## src/rtl/bip1_debug_unit.sv

```systemverilog
`timescale 1ns/1ps
// ---------------------------------------------------------------------------
// bip1_debug_unit
//
// UART-side debug controller for the BIP1 system. It waits for a start
// command byte from the host, then enables the CPU and counts its clock
// cycles. When the CPU halts, the block freezes the CPU and snapshots PC,
// ACC and the cycle count. It then streams an 8-byte frame back through the
// UART transmitter:
//   PC[15:8] PC[7:0] ACC[15:8] ACC[7:0] CNT[31:24] CNT[23:16] CNT[15:8] CNT[7:0]
//
// Ports:
//   i_clk        system clock, rising edge
//   i_rst        asynchronous active-low reset
//   i_rx_data    byte from the UART receiver
//   i_rx_valid   one-cycle pulse, i_rx_data valid
//   i_tx_done    one-cycle pulse, transmitter finished the current byte
//   o_tx_data    byte to transmit (held while the byte is in flight)
//   o_tx_start   one-cycle pulse, start transmitting o_tx_data
//   i_pc         CPU program counter
//   i_acc        CPU accumulator
//   i_cpu_halt   CPU has executed HLT (level)
//   o_cpu_enable CPU clock enable
//   o_busy       high in every state except IDLE
// ---------------------------------------------------------------------------
module bip1_debug_unit #(
    parameter int              NB_ADDR   = 11,
    parameter int              NB_DATA   = 16,
    parameter int              NB_CNT    = 32,
    parameter int              DBIT      = 8,
    parameter logic [DBIT-1:0] CMD_START = 8'h01
) (
    input  logic               i_clk,
    input  logic               i_rst,
    input  logic [DBIT-1:0]    i_rx_data,
    input  logic               i_rx_valid,
    input  logic               i_tx_done,
    output logic [DBIT-1:0]    o_tx_data,
    output logic               o_tx_start,
    input  logic [NB_ADDR-1:0] i_pc,
    input  logic [NB_DATA-1:0] i_acc,
    input  logic               i_cpu_halt,
    output logic               o_cpu_enable,
    output logic               o_busy
);

    typedef enum logic [1:0] {
        IDLE    = 2'd0,
        RUN     = 2'd1,
        SEND    = 2'd2,
        WAIT_TX = 2'd3
    } state_t;

    localparam logic [2:0] LAST_BYTE = 3'd7;

    state_t              state;
    logic [NB_CNT-1:0]   cnt;
    logic [15:0]         pc_snap;
    logic [NB_DATA-1:0]  acc_snap;
    logic [2:0]          idx;
    logic [7:0]          frame_byte;

    // Byte selector for the outgoing frame, MSB first within each field.
    // The counter needs no separate snapshot: it only moves while in RUN,
    // so it is frozen for the whole frame.
    always_comb begin
        // NOTE: default assignment first so every path drives frame_byte and
        // no latch is inferred.
        frame_byte = 8'h00;
        case (idx)
            3'd0:    frame_byte = pc_snap[15:8];
            3'd1:    frame_byte = pc_snap[7:0];
            3'd2:    frame_byte = acc_snap[15:8];
            3'd3:    frame_byte = acc_snap[7:0];
            3'd4:    frame_byte = cnt[31:24];
            3'd5:    frame_byte = cnt[23:16];
            3'd6:    frame_byte = cnt[15:8];
            3'd7:    frame_byte = cnt[7:0];
            default: frame_byte = 8'h00;
        endcase
    end

    // Single registered FSM; every output is a flop so the CPU enable and
    // the UART strobe are glitch-free.
    always_ff @(posedge i_clk or negedge i_rst) begin
        if (!i_rst) begin
            state        <= IDLE;
            cnt          <= '0;
            pc_snap      <= '0;
            acc_snap     <= '0;
            idx          <= '0;
            o_tx_data    <= '0;
            o_tx_start   <= 1'b0;
            o_cpu_enable <= 1'b0;
            o_busy       <= 1'b0;
        end else begin
            // NOTE: non-blocking assignments throughout, so every register
            // updates from pre-edge values regardless of statement order.
            // The start strobe defaults low, giving a single-cycle pulse.
            o_tx_start <= 1'b0;

            case (state)
                IDLE: begin
                    // Halt is ignored here; only the start command matters.
                    if (i_rx_valid && (i_rx_data == CMD_START)) begin
                        cnt          <= '0;
                        o_cpu_enable <= 1'b1;
                        o_busy       <= 1'b1;
                        state        <= RUN;
                    end
                end

                RUN: begin
                    // The halt-sampling edge is counted too; saturate
                    // rather than wrap on very long runs.
                    if (cnt != '1) begin
                        cnt <= cnt + NB_CNT'(1);
                    end
                    if (i_cpu_halt) begin
                        pc_snap      <= 16'(i_pc);
                        acc_snap     <= i_acc;
                        o_cpu_enable <= 1'b0;
                        idx          <= '0;
                        state        <= SEND;
                    end
                end

                SEND: begin
                    o_tx_data  <= DBIT'(frame_byte);
                    o_tx_start <= 1'b1;
                    state      <= WAIT_TX;
                end

                WAIT_TX: begin
                    // o_tx_data holds until the transmitter reports done.
                    if (i_tx_done) begin
                        if (idx == LAST_BYTE) begin
                            o_busy <= 1'b0;
                            state  <= IDLE;
                        end else begin
                            idx   <= idx + 3'd1;
                            state <= SEND;
                        end
                    end
                end

                default: begin
                    o_cpu_enable <= 1'b0;
                    o_busy       <= 1'b0;
                    state        <= IDLE;
                end
            endcase
        end
    end

endmodule

```

## config.mk

```make
export PLATFORM = ihp-sg13g2
export DESIGN_NAME = bip1_debug_unit
export DESIGN_NICKNAME = d
export VERILOG_FILES = /design/src/rtl/bip1_debug_unit.sv
export SDC_FILE = /design/constraint.sdc
export NUM_CORES = 1
export LEC_CHECK = 0
export BUFFER_PORTS_ARGS = -buffer_cell sg13g2_buf_2
export CORE_ASPECT_RATIO = 0.75
export CORE_MARGIN = 20
export CORE_UTILIZATION = 34
export DETAILED_ROUTE_END_ITERATION = 16
export SYNTH_ARGS = -nofsm -noshare
export SYNTH_HDL_FRONTEND = slang
export SYNTH_SLANG_ARGS = --single-unit
```

## constraint.sdc

```tcl
create_clock -name i_clk -period 1.2 [get_ports i_clk]
set_input_delay 0.24 -clock i_clk [delete_from_list [all_inputs] [get_ports i_clk]]
set_output_delay 0.24 -clock i_clk [all_outputs]
set_load 0.03 [all_outputs]
```

==> out/summary.txt, run 1 <==
Number of cells traversed by the worst register-to-register path - 8
FP Rows - 33
Hold-fix buffers at CTS - 0
Critical register-to-register path endpoint - cnt[28]
Required time of the worst setup path - 1.36 ns
Critical path peak fanout - 7
Slew @ Worst Pin - 0.2983 ns
Overall global routing resource usage - 0.06479
Nets@finish - 647
Source of the critical timing path - cnt[0]
Clock tree root driver cell - sg13g2_buf_8
Number of different library cells in the post-synthesis netlist - 32
Die span in y - 169.2 um
Capturing element type of the critical path - flip-flop
Clock edge transition at the registers on the reported setup and hold paths - 0.03 ns
Max-Cap Viols - 0
Initial antenna violation count - 0
Seq cells post-synth - 75
Share of the synthesized area in the top cell type - 0.4853
Total die area - 0.03593 mm^2
Crit path DAT - 1.54 ns
DRT Pass-1 Iters - 4
Worst-case setup margin in the final layout - -0.1772 ns
Worst setup slack after placement - -0.1102 ns
Number of I/O pins - 51
Min Tclk post-route - 1.377 ns
Post-Syn Instances - 441
Most common library cells after synthesis - 75 x sg13g2_dfrbpq_1, 50 x sg13g2_mux2_1, 45 x sg13g2_nand2_1
Sum of net half-perimeters after detailed placement - 13,290 um
Number of design rule violations left after detail routing - 0
Starting density of the core - 0.3532
GPL Wtd Cong - 0.5166
CTS tree - built
Maximum count of clock buffers along a single path - 2
Worst reg-to-reg setup slack - -0.18 ns
Well tap count - 0
Yosys warnings - 1
Count of antenna diodes in the layout - 0
Cell taking the most area after synthesis - sg13g2_dfrbpq_1
Total clock sinks - 75
Setup crit end - cnt[28]
Post-layout total power - 0.01181 W
Synth Net Count - 481
Fin. Hold Viols - 0
CTS buffer count - 17
Power per unit of standard cell area - 1210 mW/mm^2
Maximum level of the CTS H-tree - 4
Remaining max-slew budget at the tightest pin - 0.8810
Metal3 demand-to-capacity share in global routing - 0.1150
Leakage - 796.2 nW
Metal2 global-route usage - 0.1473
Initial DRC Count - 224
Cell types occupying the most area after synthesis - sg13g2_dfrbpq_1 49%, sg13g2_mux2_1 12%, sg13g2_a21oi_1 4.3%, sg13g2_nand2_1 4.3%, sg13g2_o21ai_1 4.3%
Maximum vdd ir drop - 31.64 mV
Run status - complete, but fails checks
Slew Viols, Final - 0
Area growth syn-to-layout - 28.85%
Clk Latency, worst-skew pair - 0.30 ns
Largest net degree at the start of global routing - 17
Number of failing setup endpoints in the final timing report - 31
Per-instance average area after synthesis - 17.17 um^2
Max-fanout violation count - 1
Violated checks - fanout limit, setup timing
Via count - 3,723
Dominant cell by count in the synthesized netlist - sg13g2_dfrbpq_1
Antenna-violating nets left - 0
Finished Layout Cells - 610
Proportion of synthesized chip area in sequential cells - 0.4853
Vias in the first global route - 3,893
Width of the chip - 212.3 um
Fmax - 726.1 MHz
Most used routing layer in global routing - Metal2
Core Region - 0.02144 mm^2
Vias per cell - 6.103
Final Routed Wirelength - 17,280 um
Fraction of final layout cells sized beyond drive strength 1 - 0.2246
Clock Skews - 0.01196 ns
Worst Hold Class - input pin to flip-flop
Setup repair after global routing missed its margin - yes
Wire length of the first global-routing pass - 26,200 um
Per-cell routed wire length - 28.33 um
Global routing Metal4 resource utilization - 0.0001246
Count of placed standard cells including taps - 571
Worst setup path category - flip-flop to flip-flop
Most used flip-flop cell after synthesis - sg13g2_dfrbpq_1
Crit start category - flip-flop
Count of port buffers added during placement - 50
Worst r2r src - cnt[0]
Share of the clock period used by the worst path after layout - 1.148
Cell Area, Synth - 0.007571 mm^2
GRT Residual Overflow - 0
## power by group
group | switching (W) | total [W] | internal, W
Sequential | 0.000442 | 0.00526 | 0.00482
Combinational | 0.00197 | 0.00368 | 0.00171
Clock | 0.000865 | 0.00287 | 0.00201
## routing by layer
layer,wire (um),vias to the layer above,part of all wire
Metal2,8589,1696,0.50
Metal3,8312,64,0.48
Metal5,30,-,0.0017
Metal1,-,1959,-
Metal4,351,4,0.020
## worst max-delay path, cell delays in order (launching register included)
cell and delay [ns]:
sg13g2_dfrbpq_2 0.18, sg13g2_and4_1 0.20, sg13g2_nand4_1 0.15, sg13g2_buf_4 0.13
sg13g2_nor4_2 0.14, sg13g2_nor2_2 0.17, sg13g2_buf_1 0.11, sg13g2_buf_8 0.08
sg13g2_o21ai_1 0.09
## registers in the layout, indices dropped and copies added, names as in the netlist
name / cells
cnt: 32
acc_snap: 16
o_tx_data: 8
o_tx_start: 1
pc_snap: 11
o_cpu_enable: 1
o_busy: 1
idx: 3
state: 2
## through the flow
step / area (um^2) / util / setup TNS [ns] / hold WS, ns
6_report: 9756 / 0.4551 / -2.857 / 0.1276
5_1_grt: 9756 / 0.4551 / -4.090 / 0.07002
4_1_cts: 9524 / 0.4443 / -0.5169 / 0.1023
3_5_place_dp: 8633 / 0.4027 / -2.924 / 0.2787
3_3_place_gp: 8633 / 0.4027 / -1.562 / 0.2748
2_1_floorplan: 7615 / - / -0.003168 / 0.2880
## layout make-up
class | count | area [um^2]
clock inverter | 5 | 27.22
multi-input combinational | 299 | 3446
inverter | 36 | 196.0
clock buffer | 17 | 749.3
fill | 1268 | 11680
timing repair buffer | 178 | 1647
sequential | 75 | 3690
## placed cells by master, fill, tap and decap left out, types with 6 or more instances in the layout
cell type	Yosys	layout
sg13g2_nand4_1	12	12
sg13g2_inv_1	36	41
sg13g2_dfrbpq_1	75	66
sg13g2_buf_1	12	92
sg13g2_o21ai_1	36	36
sg13g2_or2_1	6	6
sg13g2_nor2b_1	9	8
sg13g2_and2_1	8	7
sg13g2_a221oi_1	7	7
sg13g2_mux2_1	50	50
sg13g2_buf_8	6	11
sg13g2_buf_2	8	66
sg13g2_a21oi_2	0	10
sg13g2_buf_4	5	10
sg13g2_a21oi_1	36	26
sg13g2_buf_16	0	16
sg13g2_a22oi_1	24	24
sg13g2_dfrbpq_2	0	9
sg13g2_nand3_1	13	13
sg13g2_nand2_1	45	45
sg13g2_nor2_1	21	19
sg13g2_nor4_2	2	6
## kinds of logic (layout without fill, tap and decap cells)
group	count (synthesis)	count (layout)	share of synthesized area
AO/OA/AOI/OAI	104	104	0.1358
buffers and inverters	67	236	0.07525
flip-flops	75	75	0.4853
multiplexers	53	53	0.1349
AND/OR/NAND/NOR	142	142	0.1687
## worst min path at each step
stage / from / end / slack, ns / cells after the start
floorplan: cnt[31] / cnt[31] / 0.29 / 2
detailed placement: o_tx_data[6] / o_tx_data[6] / 0.28 / 2
CTS: i_acc[0] / acc_snap[0] / 0.10 / 2
global placement: o_tx_data[6] / o_tx_data[6] / 0.27 / 2
finish: i_acc[0] / acc_snap[0] / 0.13 / 2
global route: i_acc[0] / acc_snap[0] / 0.07 / 2
## what timing repair did
item,CTS,global route
gates resized for setup,14,34
endpoints found under the setup margin,31,46
pin swaps,12,19
setup buffers,5,14
No activity file was read; power rests on OpenSTA's default activity.
==> run 2: changes to the inputs <==
--- a/config.mk
+++ b/config.mk
@@ -6,10 +6,11 @@
 export NUM_CORES = 1
 export LEC_CHECK = 0
 export BUFFER_PORTS_ARGS = -buffer_cell sg13g2_buf_2
-export CORE_ASPECT_RATIO = 0.75
+export CORE_ASPECT_RATIO = 0.9
 export CORE_MARGIN = 20
 export CORE_UTILIZATION = 34
 export DETAILED_ROUTE_END_ITERATION = 16
+export PLACE_DENSITY = 0.62
 export SYNTH_ARGS = -nofsm -noshare
 export SYNTH_HDL_FRONTEND = slang
 export SYNTH_SLANG_ARGS = --single-unit
==> constraint.sdc (replaced) <==
create_clock -name i_clk -period 1.52 [get_ports i_clk]
set_input_delay 0.304 -clock i_clk [delete_from_list [all_inputs] [get_ports i_clk]]
set_output_delay 0.304 -clock i_clk [all_outputs]
set_load 0.03 [all_outputs]
==> out/summary.txt, run 2 (synthesized netlist as in run 1, its figures left out) <==
Width of the chip - 197.3 um (-7.1%)
Number of failing setup endpoints in the final timing report - 0 (-100%)
Critical register-to-register path endpoint - cnt[24]
CTS buffer count - 17 (unchanged)
Count of port buffers added during placement - 50 (unchanged)
Flip-flop count of the largest register, all copies and words added - 32 (unchanged)
Maximum vdd ir drop - 10.40 mV (-67%)
Maximum count of clock buffers along a single path - 2 (unchanged)
FP Rows - 36 (+9.1%)
Power per unit of standard cell area - 989.8 mW/mm^2 (-18%)
Initial DRC Count - 168 (-25%)
Top library cells by usage in the layout, fill and taps aside - 75 x sg13g2_dfrbpq_1, 58 x sg13g2_buf_2, 51 x sg13g2_buf_1
Largest net degree at the start of global routing - 17 (unchanged)
Clk Latency, worst-skew pair - 0.30 ns (about the same)
Run status - complete, but fails checks
Crit start category - flip-flop
Post-route Metal2 wirelength - 7681 um (-11%)
Final Routed Wirelength - 15,460 um (-11%)
Area of all placed cells without fillers - 0.008934 mm^2 (-8.4%)
DRT Pass-1 Iters - 4 (unchanged)
Slew Viols, Final - 0 (unchanged)
Clock tree root driver cell - sg13g2_buf_8
Max-Cap Viols - 0 (unchanged)
Min Tclk post-route - 1.439 ns (+0.06216 ns)
Vias per cell - 6.463 (+5.9%)
Hold path startpoint - i_pc[7]
GPL Wtd Cong - 0.5029 (-2.7%)
Largest registers - cnt: 32 flops, acc_snap: 16 flops, pc_snap: 11 flops
Required time of the worst setup path - 1.68 ns (+0.32 ns)
Remaining max-slew budget at the tightest pin - 0.8672 (-0.01382)
Fin. Hold Viols - 0 (unchanged)
Capturing element type of the critical path - flip-flop
Number of design rule violations left after detail routing - 0 (unchanged)
Worst setup path category - flip-flop to flip-flop
Detailed-routed wire length on Metal4 - 616 um (+75%)
Worst reg-to-reg setup slack - 0.08 ns (+0.26 ns)
Clock edge transition at the registers on the reported setup and hold paths - 0.03 ns (about the same)
Area growth syn-to-layout - 18.00%
Leading cell type in the layout, fill and taps excluded - sg13g2_dfrbpq_1
Core utilization of the finished layout - 0.4183 (-0.03686)
Slew @ Worst Pin - 0.3329 ns (+0.03464 ns)
Critical path peak fanout - 7 (unchanged)
Leakage - 831.4 nW (+4.4%)
Count of antenna diodes in the layout - 0 (unchanged)
Sum of net half-perimeters after detailed placement - 12,240 um (-7.9%)
Via count - 3,516 (-5.6%)
Largest Register - cnt
Antenna-violating nets left - 0 (unchanged)
GRT Residual Overflow - 0 (unchanged)
Overall global routing resource usage - 0.05912 (-0.005669)
CTS tree - built
Die span in y - 181.6 um (+7.3%)
Share of the clock period used by the worst path after layout - 0.9470 (-0.2007)
Total clock sinks - 75 (unchanged)
Well tap count - 0 (unchanged)
Post-layout total power - 0.008843 W (-25%)
Total die area - 0.03582 mm^2 (-0.30%)
Worst hold stages - 2 (unchanged)
Worst hold endpoint - pc_snap[7]
Fraction of final layout cells sized beyond drive strength 1 - 0.1563 (-0.06834)
Clock Skews - 0.01200 ns (+0.00003930 ns)
Max-fanout violation count - 1 (unchanged)
Nets@finish - 581 (-10%)
Metal3 routed wirelength - 7121 um (-14%)
Fmax - 694.7 MHz (-4.3%)
Crit path DAT - 1.60 ns (+0.06 ns)
Vias in the first global route - 3,730 (-4.2%)
Number of I/O pins - 51 (unchanged)
Worst Hold Class - input pin to flip-flop
Wire length of the first global-routing pass - 24,390 um (-6.9%)
Worst r2r src - cnt[10]
Starting density of the core - 0.3545 (+0.001260)
Per-cell routed wire length - 28.41 um (+0.27%)
Violated checks - fanout limit
Number of cells traversed by the worst register-to-register path - 7 (-1)
Initial antenna violation count - 0 (unchanged)
Placed Instance Area - 0.008132 mm^2 (-5.8%)
Core Region - 0.02136 mm^2 (-0.36%)
Maximum level of the CTS H-tree - 4 (unchanged)
## run 2: cell count changes in the layout (fill, tap and decap cells not counted), moves of 2 or more
cell and delta:
sg13g2_nor2_2 -2, sg13g2_buf_8 -9, sg13g2_dfrbpq_2 -9, sg13g2_nor4_1 +3
sg13g2_buf_1 -41, sg13g2_nor4_2 -3, sg13g2_a21oi_2 -10, sg13g2_dfrbpq_1 +9
sg13g2_nor2_1 +2, sg13g2_buf_4 -8, sg13g2_a21oi_1 +10, sg13g2_buf_2 -8
## run 2: final cells by class
type | instances | area, um^2
Fill cell | 1301 | 12430
Sequential cell | 75 | 3674
Multi-Input combinational cell | 299 | 3339
Timing Repair Buffer | 112 | 948.9
Clock buffer | 17 | 749.3
Clock inverter | 5 | 27.22
Inverter | 36 | 196.0
## run 2: worst max path at each step
| stage | from | to | cells after the start |
|---|---|---|---|
| 5_1_grt | cnt[10] | cnt[24] | 7 |
| 6_report | cnt[10] | cnt[24] | 7 |
| 3_3_place_gp | i_rx_data[4] | cnt[22] | 7 |
| 3_5_place_dp | i_rx_data[4] | cnt[8] | 7 |
| 4_1_cts | cnt[1] | cnt[27] | 6 |
| 2_1_floorplan | i_rx_data[4] | cnt[0] | 6 |
## run 2: where the power goes
part           switching, W  internal, W
clock network      0.000654      0.00158
registers          0.000428      0.00378
logic               0.00129      0.00110
total               0.00238      0.00647
## run 2: stage by stage
| stage | setup slack (ns) | std cells | hold slack [ns] | setup TNS [ns] |
|---|---|---|---|---|
| finish | 0.08061 | 544 | 0.2004 | 0 |
| global route | -0.009873 | 544 | 0.1626 | -0.01506 |
| CTS | 0.08543 | 542 | 0.1859 | 0 |
| detailed placement | 0.03456 | 520 | 0.2771 | 0 |
| global placement | 0.06607 | 520 | 0.2749 | 0 |
| floorplan | 0.2485 | 441 | 0.2884 | 0 |
## run 2: what timing repair did
item / CTS / global route
resized for setup: 0 / 1
setup buffers: 0 / 2
hold buffers: 0 / 0
setup endpoints to repair: 0 / 2
## run 2: worst max-delay path, stage by stage, from the launching register on
cell             delay [ns]
sg13g2_dfrbpq_1        0.22
sg13g2_nand4_1         0.21
sg13g2_buf_1           0.13
sg13g2_nor4_2          0.28
sg13g2_buf_1           0.21
sg13g2_nand4_1         0.13
sg13g2_nor2b_1         0.10
sg13g2_o21ai_1         0.03
## run 2: layer usage
layer	vias up	part of all wire	global-route usage
Metal5	-	0.0023	0
Metal4	4	0.040	0.0009861
Metal3	77	0.46	0.09941
Metal2	1609	0.50	0.1405
Metal1	1826	-	-
==> run 3: changes to the inputs <==
--- a/config.mk
+++ b/config.mk
@@ -10,7 +10,7 @@
 export CORE_MARGIN = 20
 export CORE_UTILIZATION = 34
 export DETAILED_ROUTE_END_ITERATION = 16
-export PLACE_DENSITY = 0.62
+export PLACE_DENSITY = 0.64
 export SYNTH_ARGS = -nofsm -noshare
 export SYNTH_HDL_FRONTEND = slang
 export SYNTH_SLANG_ARGS = --single-unit
==> constraint.sdc (replaced) <==
create_clock -name i_clk -period 1.2 [get_ports i_clk]
set_input_delay 0.24 -clock i_clk [delete_from_list [all_inputs] [get_ports i_clk]]
set_output_delay 0.24 -clock i_clk [all_outputs]
set_load 0.03 [all_outputs]
==> out/summary.txt, run 3 (synthesized netlist as in run 1, its figures left out) <==
DRT Pass-1 Iters - 4 (unchanged)
Largest net degree at the start of global routing - 17 (unchanged)
CTS buffer count - 17 (unchanged)
Hold-fix buffers at CTS - 0 (unchanged)
Slew @ Worst Pin - 0.2484 ns (-0.08450 ns)
Cell-by-cell listing of the critical path - and4_1 -> nand4_1 -> buf_4 -> nor4_2 -> nor2_2 -> buf_8 -> buf_16 -> a22oi_1
Worst-case setup margin in the final layout - -0.09910 ns (-0.1797 ns)
Nets@finish - 640 (+10%)
Critical path peak fanout - 8 (+1)
Initial antenna violation count - 0 (unchanged)
Antenna-violating nets left - 0 (unchanged)
Flip-flop count of the largest register, all copies and words added - 32 (unchanged)
GPL Wtd Cong - 0.5045 (+0.32%)
Number of cells traversed by the worst register-to-register path - 8 (+1)
Count of port buffers added during placement - 50 (unchanged)
Fin. Hold Viols - 0 (unchanged)
FP Rows - 36 (unchanged)
Worst reg-to-reg setup slack - -0.1 ns (-0.18 ns)
Overall global routing resource usage - 0.06345 (+0.004331)
Largest Register - cnt
Width of the chip - 197.3 um (unchanged)
Worst Hold Class - input pin to flip-flop
Slew Viols, Final - 0 (unchanged)
Total clock sinks - 75 (unchanged)
Wire length of the first global-routing pass - 25,660 um (+5.2%)
Clk Latency, worst-skew pair - 0.30 ns (about the same)
Source of the critical timing path - cnt[0]
Worst r2r src - cnt[0]
CTS tree - built
Maximum level of the CTS H-tree - 4 (unchanged)
Count of antenna diodes in the layout - 0 (unchanged)
Area of all placed cells without fillers - 0.009736 mm^2 (+9.0%)
Vias in the first global route - 3,811 (+2.2%)
Share of the clock period used by the worst path after layout - 1.083 (+0.1356)
Area growth syn-to-layout - 28.59%
Largest registers - cnt: 32 flops, acc_snap: 16 flops, pc_snap: 11 flops
Fmax - 769.8 MHz (+11%)
Remaining max-slew budget at the tightest pin - 0.9009 (+0.03370)
Min Tclk post-route - 1.299 ns (-0.1403 ns)
Clock tree root driver cell - sg13g2_buf_8
Total die area - 0.03582 mm^2 (unchanged)
Worst path bufs/invs - 3 (+1)
Max-fanout violation count - 1 (unchanged)
Die span in y - 181.6 um (unchanged)
Crit path largest cell delay - 0.20 ns (-0.08 ns)
Cell count along the critical path - 8 (+1)
Final Routed Wirelength - 16,940 um (+9.6%)
Family with the most delay on the worst path - simple AND/OR/NAND/NOR gates
Max-Cap Viols - 0 (unchanged)
Vias per cell - 6.277 (-2.9%)
Clock edge transition at the registers on the reported setup and hold paths - 0.03 ns (about the same)
Violated checks - fanout limit, setup timing
Starting density of the core - 0.3545 (unchanged)
Number of I/O pins - 51 (unchanged)
Run status - complete, but fails checks
Setup repair after global routing missed its margin - yes
Via count - 3,785 (+7.7%)
Worst hold stages - 2 (unchanged)
Crit path DAT - 1.45 ns (-0.15 ns)
Maximum vdd ir drop - 20.88 mV (+100%)
Worst setup slack after placement - -0.09709 ns (-0.1317 ns)
Clock Skews - 0.01379 ns (+0.001794 ns)
Number of failing setup endpoints in the final timing report - 30 (+30)
Leakage - 796.3 nW (-4.2%)
Top library cells by usage in the layout, fill and taps aside - 82 x sg13g2_buf_1, 74 x sg13g2_buf_2, 72 x sg13g2_dfrbpq_1
Number of design rule violations left after detail routing - 0 (unchanged)
Leading cell type in the layout, fill and taps excluded - sg13g2_buf_1
Well tap count - 0 (unchanged)
Sum of net half-perimeters after detailed placement - 13,060 um (+6.6%)
Required time of the worst setup path - 1.35 ns (-0.33 ns)
Initial DRC Count - 199 (+18%)
Hold path startpoint - i_pc[4]
Worst path slowest cell - sg13g2_dfrbpq_2
Per-cell routed wire length - 28.09 um (-1.1%)
Crit start category - flip-flop
Post-Route Hold Slack - 0.1308 ns (-0.06958 ns)
Power per unit of standard cell area - 1211 mW/mm^2 (+22%)
Capturing element type of the critical path - flip-flop
Fillers - 1,259 (-3.2%)
Maximum count of clock buffers along a single path - 2 (unchanged)
Core Region - 0.02136 mm^2 (unchanged)
GRT Residual Overflow - 0 (unchanged)
Fraction of final layout cells sized beyond drive strength 1 - 0.2239 (+0.06763)
Worst setup path category - flip-flop to flip-flop
Placed Instance Area - 0.008664 mm^2 (+6.5%)
-- run 3: cell count changes in the layout (fill, tap and decap cells not counted), moves of 8 or more --
cell,change
sg13g2_a21oi_2,+9
sg13g2_buf_2,+16
sg13g2_a21oi_1,-9
sg13g2_buf_1,+31
sg13g2_buf_8,+8
-- run 3: power by group --
| group | internal [W] | total (W) | switching (W) |
|---|---|---|---|
| logic | 0.00176 | 0.00370 | 0.00194 |
| registers | 0.00480 | 0.00523 | 0.000429 |
| clock network | 0.00201 | 0.00287 | 0.000862 |
| total | 0.00857 | 0.0118 | 0.00323 |
-- run 3: worst reg2reg max path: stages (launching register included) --
cell and delay, ns:
sg13g2_dfrbpq_2 0.20, sg13g2_and4_1 0.19, sg13g2_nand4_1 0.13, sg13g2_buf_4 0.11, sg13g2_nor4_2 0.17, sg13g2_nor2_2 0.08
sg13g2_buf_8 0.11, sg13g2_buf_16 0.09, sg13g2_a22oi_1 0.09
-- run 3: worst paths after layout --
path | end
max in group asynchronous | acc_snap[4]
max reg2reg | cnt[3]
min | pc_snap[4]
min in group asynchronous | o_busy
min reg2reg | o_tx_data[1]
max | cnt[3]
-- run 3: stage by stage --
step	utilization	power (W)	instances	TNS, ns
2_1_floorplan	-	0.007466	441	-0.003168
3_5_place_dp	0.4056	0.008682	567	-1.210
5_1_grt	0.4558	0.01234	603	-3.254
4_1_cts	0.4474	0.01165	596	-0.5512
6_report	0.4558	0.01179	603	-1.773
3_3_place_gp	0.4056	0.008585	567	-0.4263
-- run 3: layout make-up --
type	count	area, um^2	share of cell area
flip-flops and latches	75	3680	0.3779
multi-input cells	299	3456	0.3550
clock inverters	5	27.22	0.002795
repair buffers	171	1628	0.1672
clock buffers	17	749.3	0.07697
inverters	36	196.0	0.02013
-- run 3: per-layer routing --
layer / routed length [um] / GRT usage / up-vias / share of wire
Metal1: - / - / 1939 / -
Metal2: 8708 / 0.1564 / 1733 / 0.51
Metal3: 7531 / 0.1013 / 113 / 0.44
Metal4: 699 / 0.002342 / 0 / 0.041
Metal5: 0 / 0 / - / 0
-- run 3: timing repair --
action	CTS	global route
setup buffers	7	8
setup endpoints to repair	29	38
pin swaps	8	10
gates resized for setup	13	20
